File: config.mk
export PLATFORM = asap7
export DESIGN_NAME = vend_txn_ctrl_flat
export DESIGN_NICKNAME = d
export VERILOG_FILES = /design/src/rtl/vend_txn_ctrl_pkg.sv /design/src/rtl/vend_txn_ctrl_if.sv /design/src/rtl/vend_change_sel.sv /design/src/rtl/vend_txn_ctrl.sv /design/src/flat_wrapper.sv
export SDC_FILE = /design/constraint.sdc
export NUM_CORES = 1
export LEC_CHECK = 0
export BUFFER_PORTS_ARGS = -buffer_cell BUFx2_ASAP7_75t_R
export CAP_MARGIN = 15
export CORE_MARGIN = 1.2
export CORE_UTILIZATION = 46
export CORNER = TC
export CTS_BUF_LIST = BUFx16f_ASAP7_75t_R
export CTS_CLUSTER_DIAMETER = 15
export DETAILED_ROUTE_END_ITERATION = 6
export GPL_ROUTABILITY_DRIVEN = 1
export GPL_TIMING_DRIVEN = 1
export PLACE_DENSITY_LB_ADDON = 0.08
export REMOVE_ABC_BUFFERS = 1
export SETUP_SLACK_MARGIN = 50.0
export SLEW_MARGIN = 20
export SYNTH_ARGS = -nofsm -noshare
export SYNTH_HDL_FRONTEND = slang
export SYNTH_HIERARCHICAL = 1
export SYNTH_MINIMUM_KEEP_SIZE = 0
export SYNTH_SLANG_ARGS = --single-unit
File: constraint.sdc
# times in ps, capacitances in fF
create_clock -name clk -period 640 [get_ports clk]
set_input_delay 96 -clock clk [delete_from_list [all_inputs] [get_ports clk]]
set_output_delay 96 -clock clk [all_outputs]
set_load 2 [all_outputs]
File: src/rtl/vend_txn_ctrl_pkg.sv
// Shared types and helpers for the vending transaction sequencer:
// FSM state encoding, coin denominations and the price-table lookup.
package vend_pkg;

    typedef enum logic [1:0] {
        IDLE   = 2'd0,
        CREDIT = 2'd1,
        VEND   = 2'd2,
        CHANGE = 2'd3
    } state_t;

    localparam logic [3:0] COIN_1  = 4'd1;
    localparam logic [3:0] COIN_2  = 4'd2;
    localparam logic [3:0] COIN_5  = 4'd5;
    localparam logic [3:0] COIN_10 = 4'd10;

    // item0 lives in bits [7:0], item3 in bits [31:24]
    localparam logic [31:0] PRICES_DEFAULT = 32'h1E19140F;

    function automatic logic [7:0] price_of(input logic [1:0]  idx,
                                            input logic [31:0] prices = PRICES_DEFAULT);
        return prices[{idx, 3'b000} +: 8];
    endfunction

    function automatic logic coin_legal(input logic [3:0] value);
        return (value == COIN_1) || (value == COIN_2) ||
               (value == COIN_5) || (value == COIN_10);
    endfunction

endpackage

File: src/rtl/vend_txn_ctrl_if.sv
// Handshake bundle between the sequencer and the coin acceptor, item buttons,
// dispense mechanism and refund hopper.
interface vend_txn_ctrl_if #(
    parameter int unsigned CREDIT_W = 8
);
    logic                coin_in;
    logic [3:0]          coin_value;
    logic [3:0]          push;
    logic [3:0]          sold_out;
    logic                cancel;
    logic                dispense_ack;
    logic                refund_ready;
    logic [3:0]          dispense;
    logic [3:0]          refund;
    logic                refund_valid;
    logic [CREDIT_W-1:0] credit;
    logic                coin_reject;
    logic                busy;

    // The sequencer itself
    modport slave (
        input  coin_in, coin_value, push, sold_out, cancel, dispense_ack, refund_ready,
        output dispense, refund, refund_valid, credit, coin_reject, busy
    );

    // The surrounding mechanisms / environment
    modport master (
        output coin_in, coin_value, push, sold_out, cancel, dispense_ack, refund_ready,
        input  dispense, refund, refund_valid, credit, coin_reject, busy
    );
endinterface

File: src/rtl/vend_change_sel.sv
// Greedy change selector: picks the largest coin (10/5/2/1) not exceeding the
// remaining credit, or 0 when nothing is owed.
module vend_change_sel
    import vend_pkg::*;
#(
    parameter int unsigned CREDIT_W = 8
) (
    input  logic [CREDIT_W-1:0] credit_i,
    output logic [3:0]          coin_o
);

    always_comb begin
        if (credit_i >= CREDIT_W'(COIN_10)) begin
            coin_o = COIN_10;
        end else if (credit_i >= CREDIT_W'(COIN_5)) begin
            coin_o = COIN_5;
        end else if (credit_i >= CREDIT_W'(COIN_2)) begin
            coin_o = COIN_2;
        end else if (credit_i >= CREDIT_W'(COIN_1)) begin
            coin_o = COIN_1;
        end else begin
            coin_o = 4'd0;
        end
    end

endmodule

File: src/rtl/vend_txn_ctrl.sv
// Vending transaction sequencer: accumulates coin credit, matches button
// presses against the price table, drives dispense and pays change greedily.
module vend_txn_ctrl
    import vend_pkg::*;
#(
    parameter int unsigned         CREDIT_W   = 8,
    parameter logic [CREDIT_W-1:0] MAX_CREDIT = CREDIT_W'(99),
    parameter logic [31:0]         PRICES     = 32'h1E19140F,
    parameter logic [15:0]         TIMEOUT    = 16'd50000
) (
    input  logic            clk,
    input  logic            rst_n,
    vend_txn_ctrl_if.slave  bus
);

    state_t              state_q, state_d;
    logic [CREDIT_W-1:0] credit_q, credit_d;
    logic [15:0]         timer_q, timer_d;
    logic [3:0]          dispense_q, dispense_d;
    logic [3:0]          refund_q, refund_d;
    logic                refund_valid_q, refund_valid_d;
    logic                coin_reject_q, coin_reject_d;
    logic                busy_q, busy_d;

    logic [CREDIT_W:0]   coin_sum;
    logic                coin_fits;
    logic                coin_accept;
    logic [1:0]          push_idx;
    logic [CREDIT_W-1:0] item_price;
    logic                push_ok;
    logic                xfer;
    logic [CREDIT_W-1:0] credit_after;
    logic [CREDIT_W-1:0] sel_credit;
    logic [3:0]          sel_coin;

    // One extra bit on the sum so a near-full credit plus a coin never wraps below MAX_CREDIT
    assign coin_sum  = {1'b0, credit_q} + (CREDIT_W+1)'(bus.coin_value);
    assign coin_fits = coin_legal(bus.coin_value) && (coin_sum <= {1'b0, MAX_CREDIT});

    always_comb begin : pick_item
        push_idx = 2'd0;
        for (int i = 3; i >= 0; i--) begin
            if (bus.push[i]) begin
                push_idx = 2'(i);
            end
        end
    end

    assign item_price = CREDIT_W'(price_of(push_idx, PRICES));
    assign push_ok    = (|bus.push) && !bus.sold_out[push_idx] && (credit_q >= item_price);

    // After a transfer the next coin is chosen from the post-payout credit, so
    // back-to-back refunds need no idle cycle between them.
    assign xfer         = refund_valid_q && bus.refund_ready;
    assign credit_after = credit_q - CREDIT_W'(refund_q);
    assign sel_credit   = xfer ? credit_after : credit_q;

    vend_change_sel #(
        .CREDIT_W (CREDIT_W)
    ) u_change_sel (
        .credit_i (sel_credit),
        .coin_o   (sel_coin)
    );

    always_comb begin : fsm_next
        // NOTE: every _d gets its hold value first so no branch can infer a latch.
        state_d        = state_q;
        credit_d       = credit_q;
        timer_d        = timer_q;
        dispense_d     = dispense_q;
        refund_d       = refund_q;
        refund_valid_d = refund_valid_q;
        coin_accept    = 1'b0;

        case (state_q)
            IDLE: begin
                if (bus.coin_in && coin_fits) begin
                    coin_accept = 1'b1;
                    credit_d    = coin_sum[CREDIT_W-1:0];
                    timer_d     = '0;
                    state_d     = CREDIT;
                end
            end
            CREDIT: begin
                if (bus.cancel || (timer_q >= TIMEOUT)) begin
                    state_d = CHANGE;
                end else if (bus.coin_in && coin_fits) begin
                    coin_accept = 1'b1;
                    credit_d    = coin_sum[CREDIT_W-1:0];
                    timer_d     = '0;
                end else if (!bus.coin_in && push_ok) begin
                    state_d    = VEND;
                    dispense_d = 4'b0001 << push_idx;
                    credit_d   = credit_q - item_price;
                end else begin
                    timer_d = timer_q + 16'd1;
                end
            end
            VEND: begin
                if (bus.dispense_ack) begin
                    dispense_d = '0;
                    state_d    = (credit_q != '0) ? CHANGE : IDLE;
                end
            end
            CHANGE: begin
                if (xfer) begin
                    credit_d = credit_after;
                    if (credit_after == '0) begin
                        state_d        = IDLE;
                        refund_valid_d = 1'b0;
                        refund_d       = '0;
                    end else begin
                        refund_d = sel_coin;
                    end
                end else if (!refund_valid_q) begin
                    if (credit_q == '0) begin
                        state_d = IDLE;
                    end else begin
                        refund_d       = sel_coin;
                        refund_valid_d = 1'b1;
                    end
                end
            end
            default: state_d = IDLE;
        endcase

        coin_reject_d = bus.coin_in && !coin_accept;
        busy_d        = (state_d == VEND) || (state_d == CHANGE);
    end

    always_ff @(posedge clk) begin
        if (!rst_n) begin
            state_q        <= IDLE;
            credit_q       <= '0;
            timer_q        <= '0;
            dispense_q     <= '0;
            refund_q       <= '0;
            refund_valid_q <= 1'b0;
            coin_reject_q  <= 1'b0;
            busy_q         <= 1'b0;
        end else begin
            // NOTE: non-blocking updates so every register samples the same pre-edge values.
            state_q        <= state_d;
            credit_q       <= credit_d;
            timer_q        <= timer_d;
            dispense_q     <= dispense_d;
            refund_q       <= refund_d;
            refund_valid_q <= refund_valid_d;
            coin_reject_q  <= coin_reject_d;
            busy_q         <= busy_d;
        end
    end

    assign bus.dispense     = dispense_q;
    assign bus.refund       = refund_q;
    assign bus.refund_valid = refund_valid_q;
    assign bus.credit       = credit_q;
    assign bus.coin_reject  = coin_reject_q;
    assign bus.busy         = busy_q;

endmodule

File: src/flat_wrapper.sv
// flat-port wrapper written by rule: the top's interface ports become plain ports
module vend_txn_ctrl_flat import vend_pkg::*;
#(
    parameter int unsigned         CREDIT_W   = 8,
    parameter logic [CREDIT_W-1:0] MAX_CREDIT = CREDIT_W'(99),
    parameter logic [31:0]         PRICES     = 32'h1E19140F,
    parameter logic [15:0]         TIMEOUT    = 16'd50000
)
  (clk, rst_n, bus_coin_in, bus_coin_value, bus_push, bus_sold_out, bus_cancel, bus_dispense_ack, bus_refund_ready, bus_dispense, bus_refund, bus_refund_valid, bus_credit, bus_coin_reject, bus_busy);
  vend_txn_ctrl_if #(.CREDIT_W(CREDIT_W)) bus_i ();
  input  logic clk;
  input  logic rst_n;
  input wire logic [$bits(bus_i.coin_in)-1:0] bus_coin_in;
  input wire logic [$bits(bus_i.coin_value)-1:0] bus_coin_value;
  input wire logic [$bits(bus_i.push)-1:0] bus_push;
  input wire logic [$bits(bus_i.sold_out)-1:0] bus_sold_out;
  input wire logic [$bits(bus_i.cancel)-1:0] bus_cancel;
  input wire logic [$bits(bus_i.dispense_ack)-1:0] bus_dispense_ack;
  input wire logic [$bits(bus_i.refund_ready)-1:0] bus_refund_ready;
  output wire logic [$bits(bus_i.dispense)-1:0] bus_dispense;
  output wire logic [$bits(bus_i.refund)-1:0] bus_refund;
  output wire logic [$bits(bus_i.refund_valid)-1:0] bus_refund_valid;
  output wire logic [$bits(bus_i.credit)-1:0] bus_credit;
  output wire logic [$bits(bus_i.coin_reject)-1:0] bus_coin_reject;
  output wire logic [$bits(bus_i.busy)-1:0] bus_busy;
  assign bus_i.coin_in = bus_coin_in;
  assign bus_i.coin_value = bus_coin_value;
  assign bus_i.push = bus_push;
  assign bus_i.sold_out = bus_sold_out;
  assign bus_i.cancel = bus_cancel;
  assign bus_i.dispense_ack = bus_dispense_ack;
  assign bus_i.refund_ready = bus_refund_ready;
  assign bus_dispense = bus_i.dispense;
  assign bus_refund = bus_i.refund;
  assign bus_refund_valid = bus_i.refund_valid;
  assign bus_credit = bus_i.credit;
  assign bus_coin_reject = bus_i.coin_reject;
  assign bus_busy = bus_i.busy;
  vend_txn_ctrl #(.CREDIT_W(CREDIT_W), .MAX_CREDIT(MAX_CREDIT), .PRICES(PRICES), .TIMEOUT(TIMEOUT)) u_core (.clk(clk), .rst_n(rst_n), .bus(bus_i));
endmodule
Word-level counts from Yosys, hierarchy flattened
Cells that the tools add are included.
{"block": "word_totals", "register_bits": 37, "in_bits": 18, "output_inout_bits": 19, "elab_cells": 117}
{"block": "classes", "n_addsub": 4, "magnitude_cmp": 8, "eq_ne": 19, "shift": 2, "n_mux": 48, "reduce_logical": 28}
{"operator": "two-way mux 16 bit", "count": 4}
{"operator": "two-way mux 8 bit", "count": 5}
{"operator": "two-way mux 4 bit", "count": 9}
{"operator": "case mux 16 bit (2 select lines)", "count": 1}
{"operator": "variable part select 32 x 6 -> 8 bit (first input constant)", "count": 1}
{"operator": "two-way mux 2 bit", "count": 15}
{"operator": "case mux 8 bit (3 select lines)", "count": 1}
{"operator": "adder 16 x 1 -> 16 bit (second input constant)", "count": 1}
{"operator": ">= comparator 16 bit (second input constant)", "count": 1}
{"operator": "logical NOT 8 bit", "count": 2}
{"operator": "!= test 2 bit (second input constant)", "count": 5}
{"operator": "adder 8 x 4 -> 9 bit", "count": 1}
{"operator": "<= comparator 9 x 7 -> 1 bit (second input constant)", "count": 1}
{"operator": "equality test 2 bit (second input constant)", "count": 4}
{"operator": ">= comparator 8 x 1 -> 1 bit (second input constant)", "count": 1}
{"operator": ">= comparator 8 x 2 -> 1 bit (second input constant)", "count": 1}
{"operator": ">= comparator 8 x 3 -> 1 bit (second input constant)", "count": 1}
{"operator": ">= comparator 8 x 4 -> 1 bit (second input constant)", "count": 1}
{"operator": ">= comparator 8 bit", "count": 1}
{"operator": "two-way mux 1 bit", "count": 8}
{"operator": "case mux 2 bit (4 select lines)", "count": 1}
{"operator": "case mux 4 bit (2 select lines)", "count": 1}
{"operator": "AND reduction 4 bit", "count": 2}
{"operator": "nonzero test 8 bit", "count": 1}
{"operator": "other kinds (25)", "count": 40}

Longest topological paths before layout
Gate-level depths: netlist of run 1.
{"block": "depth", "ltp_word": 16, "mapped_depth": 15, "depth_no_buf": 14}

By module
The synthesis of run 1 kept the hierarchy.
{"module": "vend_txn_ctrl", "instances": 1, "cells_per_inst": 425, "area_each_um2": 51.511, "seq_area_each_um2": 10.498}
{"module": "vend_change_sel", "instances": 1, "cells_per_inst": 14, "area_each_um2": 1.225, "seq_area_each_um2": 0.000}

Worst setup path before layout of run 1
Ideal clock, no wire load.
{"block": "synth_timing", "kind": "flip-flop to flip-flop", "from": "register u_core.credit_q[1] (netlist: u_core/bus.credit[1])", "to": "register u_core.timer_q[10]", "setup_ps": 20.1, "arrival_time_ps": 512.2, "path_slack_ps": 107.7, "path_stages_with_launch": 12, "n_path_buf": 1, "period_less_slack_ps": 532.3, "path_cell_list": "DFFHQNx1 -> INVx1 -> FAx1 -> INVx2 -> FAx1 -> AND2x2 -> OR4x1 -> AND3x4 -> AO32x1 -> NAND2x2 -> BUFx6f -> OA211x2"}
{"block": "synth_via", "elab_chain_cells": 7, "elab_cells_between_ends": 13}
{"element": "start, declared", "line": "vend_txn_ctrl.sv:17", "source": "logic [CREDIT_W-1:0] credit_q, credit_d;"}
{"element": "start signal, assigned", "line": "vend_txn_ctrl.sv:144", "source": "credit_q <= credit_d;"}
{"element": "adder 8 x 4 -> 9 bit", "line": "vend_txn_ctrl.sv:37", "source": "assign coin_sum = {1'b0, credit_q} + (CREDIT_W+1)'(bus.coin_value);"}
{"element": "<= comparator 9 x 7 -> 1 bit", "line": "vend_txn_ctrl.sv:38", "source": "assign coin_fits = coin_legal(bus.coin_value) && (coin_sum <= {1'b0, MAX_CREDIT});"}
{"element": "logical AND 1 bit", "line": "vend_txn_ctrl.sv:38"}
{"element": "logical AND 1 bit", "line": "vend_txn_ctrl.sv:77, vend_txn_ctrl.sv:87"}
{"element": "two-way mux 16 bit", "line": "vend_txn_ctrl.sv:87", "source": "end else if (bus.coin_in && coin_fits) begin"}
{"element": "two-way mux 16 bit", "line": "vend_txn_ctrl.sv:85", "source": "if (bus.cancel || (timer_q >= TIMEOUT)) begin"}
{"element": "case mux 16 bit (2 select lines)", "line": "vend_txn_ctrl.sv:75", "source": "case (state_q)"}
{"element": "end signal, assigned", "line": "vend_txn_ctrl.sv:145", "source": "timer_q <= timer_d;"}
{"element": "end, declared", "line": "vend_txn_ctrl.sv:18", "source": "logic [15:0] timer_q, timer_d;"}
Several ways; a longest one is shown, not always the timed one. The select of a mux whose other input is x is not followed.
A chain may end at the register's enable or synchronous reset.

Final worst setup path of run 1
{"block": "layout_timing", "from": "input bus_coin_value[0]", "to": "register u_core.timer_q[3]"}
{"block": "layout_via", "elab_chain_cells": 9, "elab_cells_between_ends": 17}
{"element": "start, declared", "line": "flat_wrapper.sv:14", "source": "input wire logic [$bits(bus_i.coin_value)-1:0] bus_coin_value;"}
{"element": "branches (longest 4 deep; another with adder 8 x 4 -> 9 bit)"}
{"element": "logical AND 1 bit (*)", "line": "vend_txn_ctrl.sv:38"}
{"element": "logical AND 1 bit (*)", "line": "vend_txn_ctrl.sv:77, vend_txn_ctrl.sv:87"}
{"element": "two-way mux 16 bit", "line": "vend_txn_ctrl.sv:87"}
{"element": "two-way mux 16 bit", "line": "vend_txn_ctrl.sv:85"}
{"element": "case mux 16 bit (2 select lines)", "line": "vend_txn_ctrl.sv:75"}
Mark *: on every way between the ends. The select of a mux whose other input is x is not followed.

==> flow_summary.json, run 1 <==
{
  "status": "completed",
  "worstSetupPathType": "primary input to register",
  "slew_viol_final": 0,
  "grt_max_degree": 46,
  "synth.avg_cell_area_um2": 0.1201,
  "die_w_um": 13.11,
  "io_buffers": 36,
  "area_delta_synth_final_pct": 8.515,
  "grt_pass1_wl_um": 1901,
  "final.setup.tns_ps": 0,
  "grt_pass1_vias": 3768,
  "powerDensity_mw_per_mm2": 3830,
  "cp_max_fo": 8,
  "max_freq_mhz": 1834,
  "clkTransAtPathRegs_ps": 10,
  "num_rows": 39,
  "start_kind": "primary input",
  "wl_m2_um": 508,
  "rsz0062_at_grt": "no",
  "die_h_um": 13.11,
  "netSwitchingFraction_pct": 30.23,
  "postCtsSetupBuffers": 0,
  "cts_max_level": 2,
  "p_int_uw": 152.8,
  "stdcell_count": 540,
  "drt_iter0_drc": 54,
  "dp_cells": 532,
  "ff2ff_path_depth": 11,
  "drc": 0,
  "final.period_utilization_pct": 85.18,
  "drive_gt1_share_pct": 43.51,
  "setup_viol": 0,
  "holdBufCountCts": 0,
  "p_leak_uw": 0.05678,
  "start_util_pct": 47.08,
  "pwr-share-seq_pct": 34.0,
  "ys_ff_latch": 36,
  "cts_buffers": 5,
  "power.switching_uw": 66.26,
  "clk_latency_ps": 41,
  "slew_headroom_pct": 49.78,
  "rr_startpoint": "u_core/bus.credit[0]",
  "yosysWarnings": 34,
  "timing.rr.end": "u_core/timer_q[3]",
  "min_path_type": "primary input to register",
  "grt_overflow": 0,
  "whs_path_depth": 2,
  "route.m4.wl_um": 87,
  "wl_um": 1226,
  "yosysSeqAreaShare_pct": 19.91,
  "crit_required_ps": 666,
  "coreArea_um2": 112.0,
  "hp-start": "bus_coin_in",
  "post_cts_resized": 0,
  "dieArea_um2": 171.8,
  "cp.arrival_ps": 572,
  "ir_drop_uv": 2778,
  "synthArstFlopShare_pct": 0,
  "holdPathEnd": "u_core/bus.coin_reject",
  "drtPass1Iterations": 4,
  "dp_hpwl_um": 926.7,
  "synth_area_um2": 52.74,
  "gp_congestion": 0.5439,
  "grt_use_total_pct": 8.729,
  "vias_per_cell": 7.833,
  "p_clk_share_pct": 38.4,
  "cts_buffer_depth": 2,
  "cts_tree": "done",
  "min_period_ps": 545.2,
  "dr_total_vias": 4230,
  "ant_nets": 0,
  "hold_viol": 0,
  "drv_cap": 0,
  "wl_per_cell_um": 2.270,
  "syn_inst": 439,
  "pwr-share-comb_pct": 27.6,
  "synth.distinct_cells": 52,
  "synth_flop_cell": "DFFHQNx1",
  "nNetsFinal": 483,
  "critPathCaptureType": "register",
  "cts_sinks": 36,
  "wl_m3_um": 596,
  "ios": 37,
  "crit_start": "bus_coin_value[0]",
  "skew_ps": 2.149,
  "diodes": 0,
  "worst_pin_slew_ps": 160.7,
  "cts_root_buf": "BUFx16f",
  "r2r_setup_slack_ps": 102
}
## power groups by stage
| stage | clock network [uW] | registers, uW | logic (uW) |
|---|---|---|---|
| after global routing | 87.1 | 74.6 | 63.0 |
| after CTS | 85.1 | 74.5 | 60.3 |
| after global placement | 0 | 76.0 | 60.0 |
| after detailed placement | 0 | 76.0 | 60.0 |
| after floorplan | 0 | 75.8 | 47.1 |
| final | 84.1 | 74.5 | 60.6 |
## flip-flops by register name, indices dropped and copies added (netlist names)
register / count
u_core/bus.credit: 8
u_core/bus.refund: 4
u_core/state_q: 2
u_core/bus.dispense: 4
u_core/bus.coin_reject: 1
u_core/timer_q: 16
u_core/bus.refund_valid: 1
## cells in the final DEF, fill, tap and decap left out, drive strengths merged, types with 3 or more instances in the layout
| master | instances |
|---|---|
| AND2 | 34 |
| AND3 | 29 |
| AND4 | 13 |
| AO21 | 28 |
| AO221 | 7 |
| AO222 | 3 |
| AO32 | 12 |
| AOI21 | 7 |
| AOI211 | 4 |
| AOI22 | 3 |
| BUF | 44 |
| DFFHQN | 36 |
| FA | 4 |
| INV | 51 |
| MAJ | 8 |
| NAND2 | 13 |
| NOR2 | 20 |
| OA21 | 21 |
| OA211 | 22 |
| OA22 | 3 |
| OA31 | 5 |
| OAI21 | 13 |
| OAI22 | 5 |
| OR2 | 19 |
| OR3 | 15 |
| OR4 | 11 |
| XNOR2 | 19 |
## cell type report
type	instances	area, um^2
fill	601	54.79
multi-input combinational	331	37.47
sequential	36	10.50
timing repair buffer	39	2.887
inverter	48	2.347
tap	78	2.274
clock buffer	5	1.604
clock inverter	3	0.1458
## stage by stage
stage / setup slack, ps / cell area [um^2] / util, % / hold slack [ps] / power (uW)
floorplan: 92.37 / 50.32 / - / 80.51 / 122.9
global placement: 65.84 / 55.48 / 49.52 / 83.58 / 136.0
detailed placement: 52.72 / 55.48 / 49.52 / 84.26 / 136.0
CTS: 99.72 / 57.23 / 51.09 / 78.49 / 219.9
global route: 85.61 / 57.23 / 51.09 / 79.23 / 224.8
finish: 94.82 / 57.23 / 51.09 / 79.69 / 219.2
## cell usage after synthesis, types with 5 or more instances
| cell | n | area [um^2] |
|---|---|---|
| AND2x2 | 33 | 2.887 |
| AND3x1 | 26 | 2.274 |
| AND4x1 | 11 | 1.123 |
| AO21x1 | 25 | 2.187 |
| AO221x1 | 5 | 0.7290 |
| AO32x1 | 12 | 1.400 |
| AOI21x1 | 7 | 0.8165 |
| BUFx2 | 12 | 0.8748 |
| BUFx3 | 5 | 0.4374 |
| BUFx6f | 5 | 0.7290 |
| DFFHQNx1 | 36 | 10.50 |
| INVx1 | 41 | 1.793 |
| INVx2 | 5 | 0.2916 |
| MAJx2 | 8 | 1.050 |
| NAND2x1 | 12 | 1.050 |
| NOR2x1 | 19 | 1.662 |
| OA211x2 | 22 | 2.566 |
| OA21x2 | 21 | 2.143 |
| OA31x2 | 5 | 1.094 |
| OAI21x1 | 13 | 1.516 |
| OAI22x1 | 5 | 0.7290 |
| OR2x2 | 19 | 1.662 |
| OR3x1 | 15 | 1.312 |
| OR4x1 | 11 | 1.123 |
| XNOR2x2 | 16 | 2.566 |
## worst max path at each step
stage	slack, ps	to	cells after the start
after floorplan	92	u_core/timer_q[12]	10
after global placement	66	u_core/timer_q[6]	11
after detailed placement	53	u_core/timer_q[8]	11
after CTS	100	u_core/timer_q[8]	11
after global routing	86	u_core/timer_q[3]	11
final	95	u_core/timer_q[3]	11
## cells by family after synthesis
family	count (synthesis)	share of synthesized area (%)
compound gates	140	33.01
xor+xnor	20	6.165
fa+ha+maj	12	3.539
buf+inv	72	9.041
flops	36	19.91
simple gates	159	28.34
## metal layers
metal | GRT usage [%] | share of wire [%]
M3 | 17.56 | 49
M5 | 2.042 | 2.7
M6 | 0 | 0
M2 | 20.81 | 41
M4 | 1.935 | 7.1
M7 | 0 | 0
## worst max-delay path, cell delays in order
cell,delay (ps)
BUFx2,23
AND2x2,25
FAx1,39
INVx2,22
FAx1,96
AND2x2,45
OR4x1,48
AO31x2,37
OR4x1,78
OAI21x1,25
OA211x2,30
No activity file was read; power rests on OpenSTA's default activity.
==> run 2, diff against run 1 <==
- MAX_ROUTING_LAYER: not set -> M5
==> flow_summary.json, run 2 (same netlist as run 1, synthesis figures left out) <==
{
  "slew_viol_final": 0,
  "cts_sinks": 36,
  "cp.arrival_ps": 566,
  "cp_max_fo": 8,
  "cts_max_level": 2,
  "grt_max_degree": 46,
  "grt_pass1_vias": 3847,
  "whs_path_depth": 2,
  "ant_nets": 0,
  "holdBufCountCts": 0,
  "busiest_layer": "M2",
  "drc": 0,
  "clkTransAtPathRegs_ps": 10,
  "status": "completed",
  "min_period_ps": 539.5,
  "grt_pass1_wl_um": 1919,
  "nNetsFinal": 483,
  "worst_pin_slew_ps": 161.1,
  "post_cts_resized": 0,
  "ios": 37,
  "coreArea_um2": 112.0,
  "rsz0062_at_grt": "no",
  "cts_tree": "done",
  "powerDensity_mw_per_mm2": 3837,
  "skew_ps": 2.449,
  "holdPathEnd": "u_core/bus.coin_reject",
  "mostFrequentLayoutCell": "INVx1",
  "m4_usage_pct": 1.534,
  "cts_buffer_depth": 2,
  "dr_total_vias": 4218,
  "cts_buffers": 5,
  "worstSetupPathType": "primary input to register",
  "final_util_pct": 51.06,
  "critPathCaptureType": "register",
  "drive_gt1_share_pct": 43.82,
  "vias_per_cell": 7.826,
  "crit_required_ps": 666,
  "rr_startpoint": "u_core/bus.credit[0]",
  "die_w_um": 13.11,
  "start_kind": "primary input",
  "start_util_pct": 47.08,
  "hp-start": "bus_coin_in",
  "num_rows": 39,
  "max_freq_mhz": 1854,
  "ff2ff_path_depth": 11,
  "final_cell_mix": "INVx1 (41), BUFx2 (36), DFFHQNx1 (36)",
  "die_h_um": 13.11,
  "r2r_setup_slack_ps": 108,
  "top_register": "u_core/timer_q",
  "grtUsagem3_pct": 17.63,
  "gp_congestion": 0.5990,
  "wl_per_cell_um": 2.282,
  "final.period_utilization_pct": 84.30,
  "area_delta_synth_final_pct": 8.460,
  "largest_reg_flops": 16,
  "grt_overflow": 0,
  "min_path_type": "primary input to register",
  "ir_drop_uv": 2508,
  "slew_headroom_pct": 49.65,
  "drtPass1Iterations": 4,
  "cts_root_buf": "BUFx16f",
  "final.setup.tns_ps": 0,
  "p_leak_uw": 0.05678,
  "io_buffers": 36,
  "clk_latency_ps": 41,
  "final.hold.worst_slack_ps": 80.46,
  "grt_use_m2_pct": 21.34,
  "wl_um": 1230,
  "timing.rr.end": "u_core/timer_q[12]",
  "diodes": 0,
  "hold_viol": 0,
  "dieArea_um2": 171.8,
  "drv_cap": 0,
  "drt_iter0_drc": 106,
  "setup_viol": 0,
  "grt_use_total_pct": 11.40,
  "dp_hpwl_um": 935.9,
  "postCtsSetupBuffers": 0
}
-- run 2: changes by cell type in the layout (fill, tap and decap cells not counted) --
cell / before / now
INVx1: 43 / 41
INVx2: 6 / 7
-- run 2: power by group --
group	switching (uW)	internal (uW)	total, uW
sequential	4.70	69.8	74.5
clock	29.7	54.7	84.4
combinational	32.3	28.3	60.6
total	66.7	153	219
-- run 2: how the worst max path moves through the flow --
stage	startpoint	endpoint	slack, ps	cells after the start
2_1_floorplan	u_core/bus.credit[1]	u_core/timer_q[12]	92	10
3_3_place_gp	bus_coin_value[0]	u_core/timer_q[6]	66	11
3_5_place_dp	bus_coin_value[0]	u_core/timer_q[3]	60	11
4_1_cts	bus_coin_value[0]	u_core/timer_q[7]	106	11
5_1_grt	bus_coin_value[0]	u_core/timer_q[4]	92	11
6_report	bus_coin_value[0]	u_core/timer_q[12]	100	11
-- run 2: stage by stage --
step / cell area, um^2 / std cells / setup WS, ps / total power (uW)
after floorplan: 50.32 / 415 / 92.37 / 122.9
after global placement: 55.48 / 532 / 65.90 / 136.0
after detailed placement: 55.48 / 532 / 59.68 / 136.1
after CTS: 57.20 / 539 / 105.8 / 219.3
after global routing: 57.20 / 539 / 92.03 / 224.5
final: 57.20 / 539 / 100.5 / 219.5
-- run 2: metal layers --
layer / routed length (um) / up-vias
M1: - / 1623
M2: 522 / 2349
M3: 602 / 212
M4: 71 / 34
M5: 34 / 0
M6: 0 / 0
M7: 0 / -
-- run 2: worst max-delay path: stages --
cell,delay (ps)
BUFx2,23
AND2x2,25
FAx1,39
INVx2,22
FAx1,94
AND2x2,44
OR4x1,48
AO31x2,36
OR4x1,77
OAI21x1,25
OA211x2,30
-- run 2: area by class of cell --
class | count | area [um^2]
inverters | 48 | 2.347
multi-input cells | 331 | 37.47
repair buffers | 39 | 2.887
flip-flops and latches | 36 | 10.50
clock inverters | 2 | 0.1166
fillers | 605 | 54.82
clock buffers | 5 | 1.604
well taps | 78 | 2.274
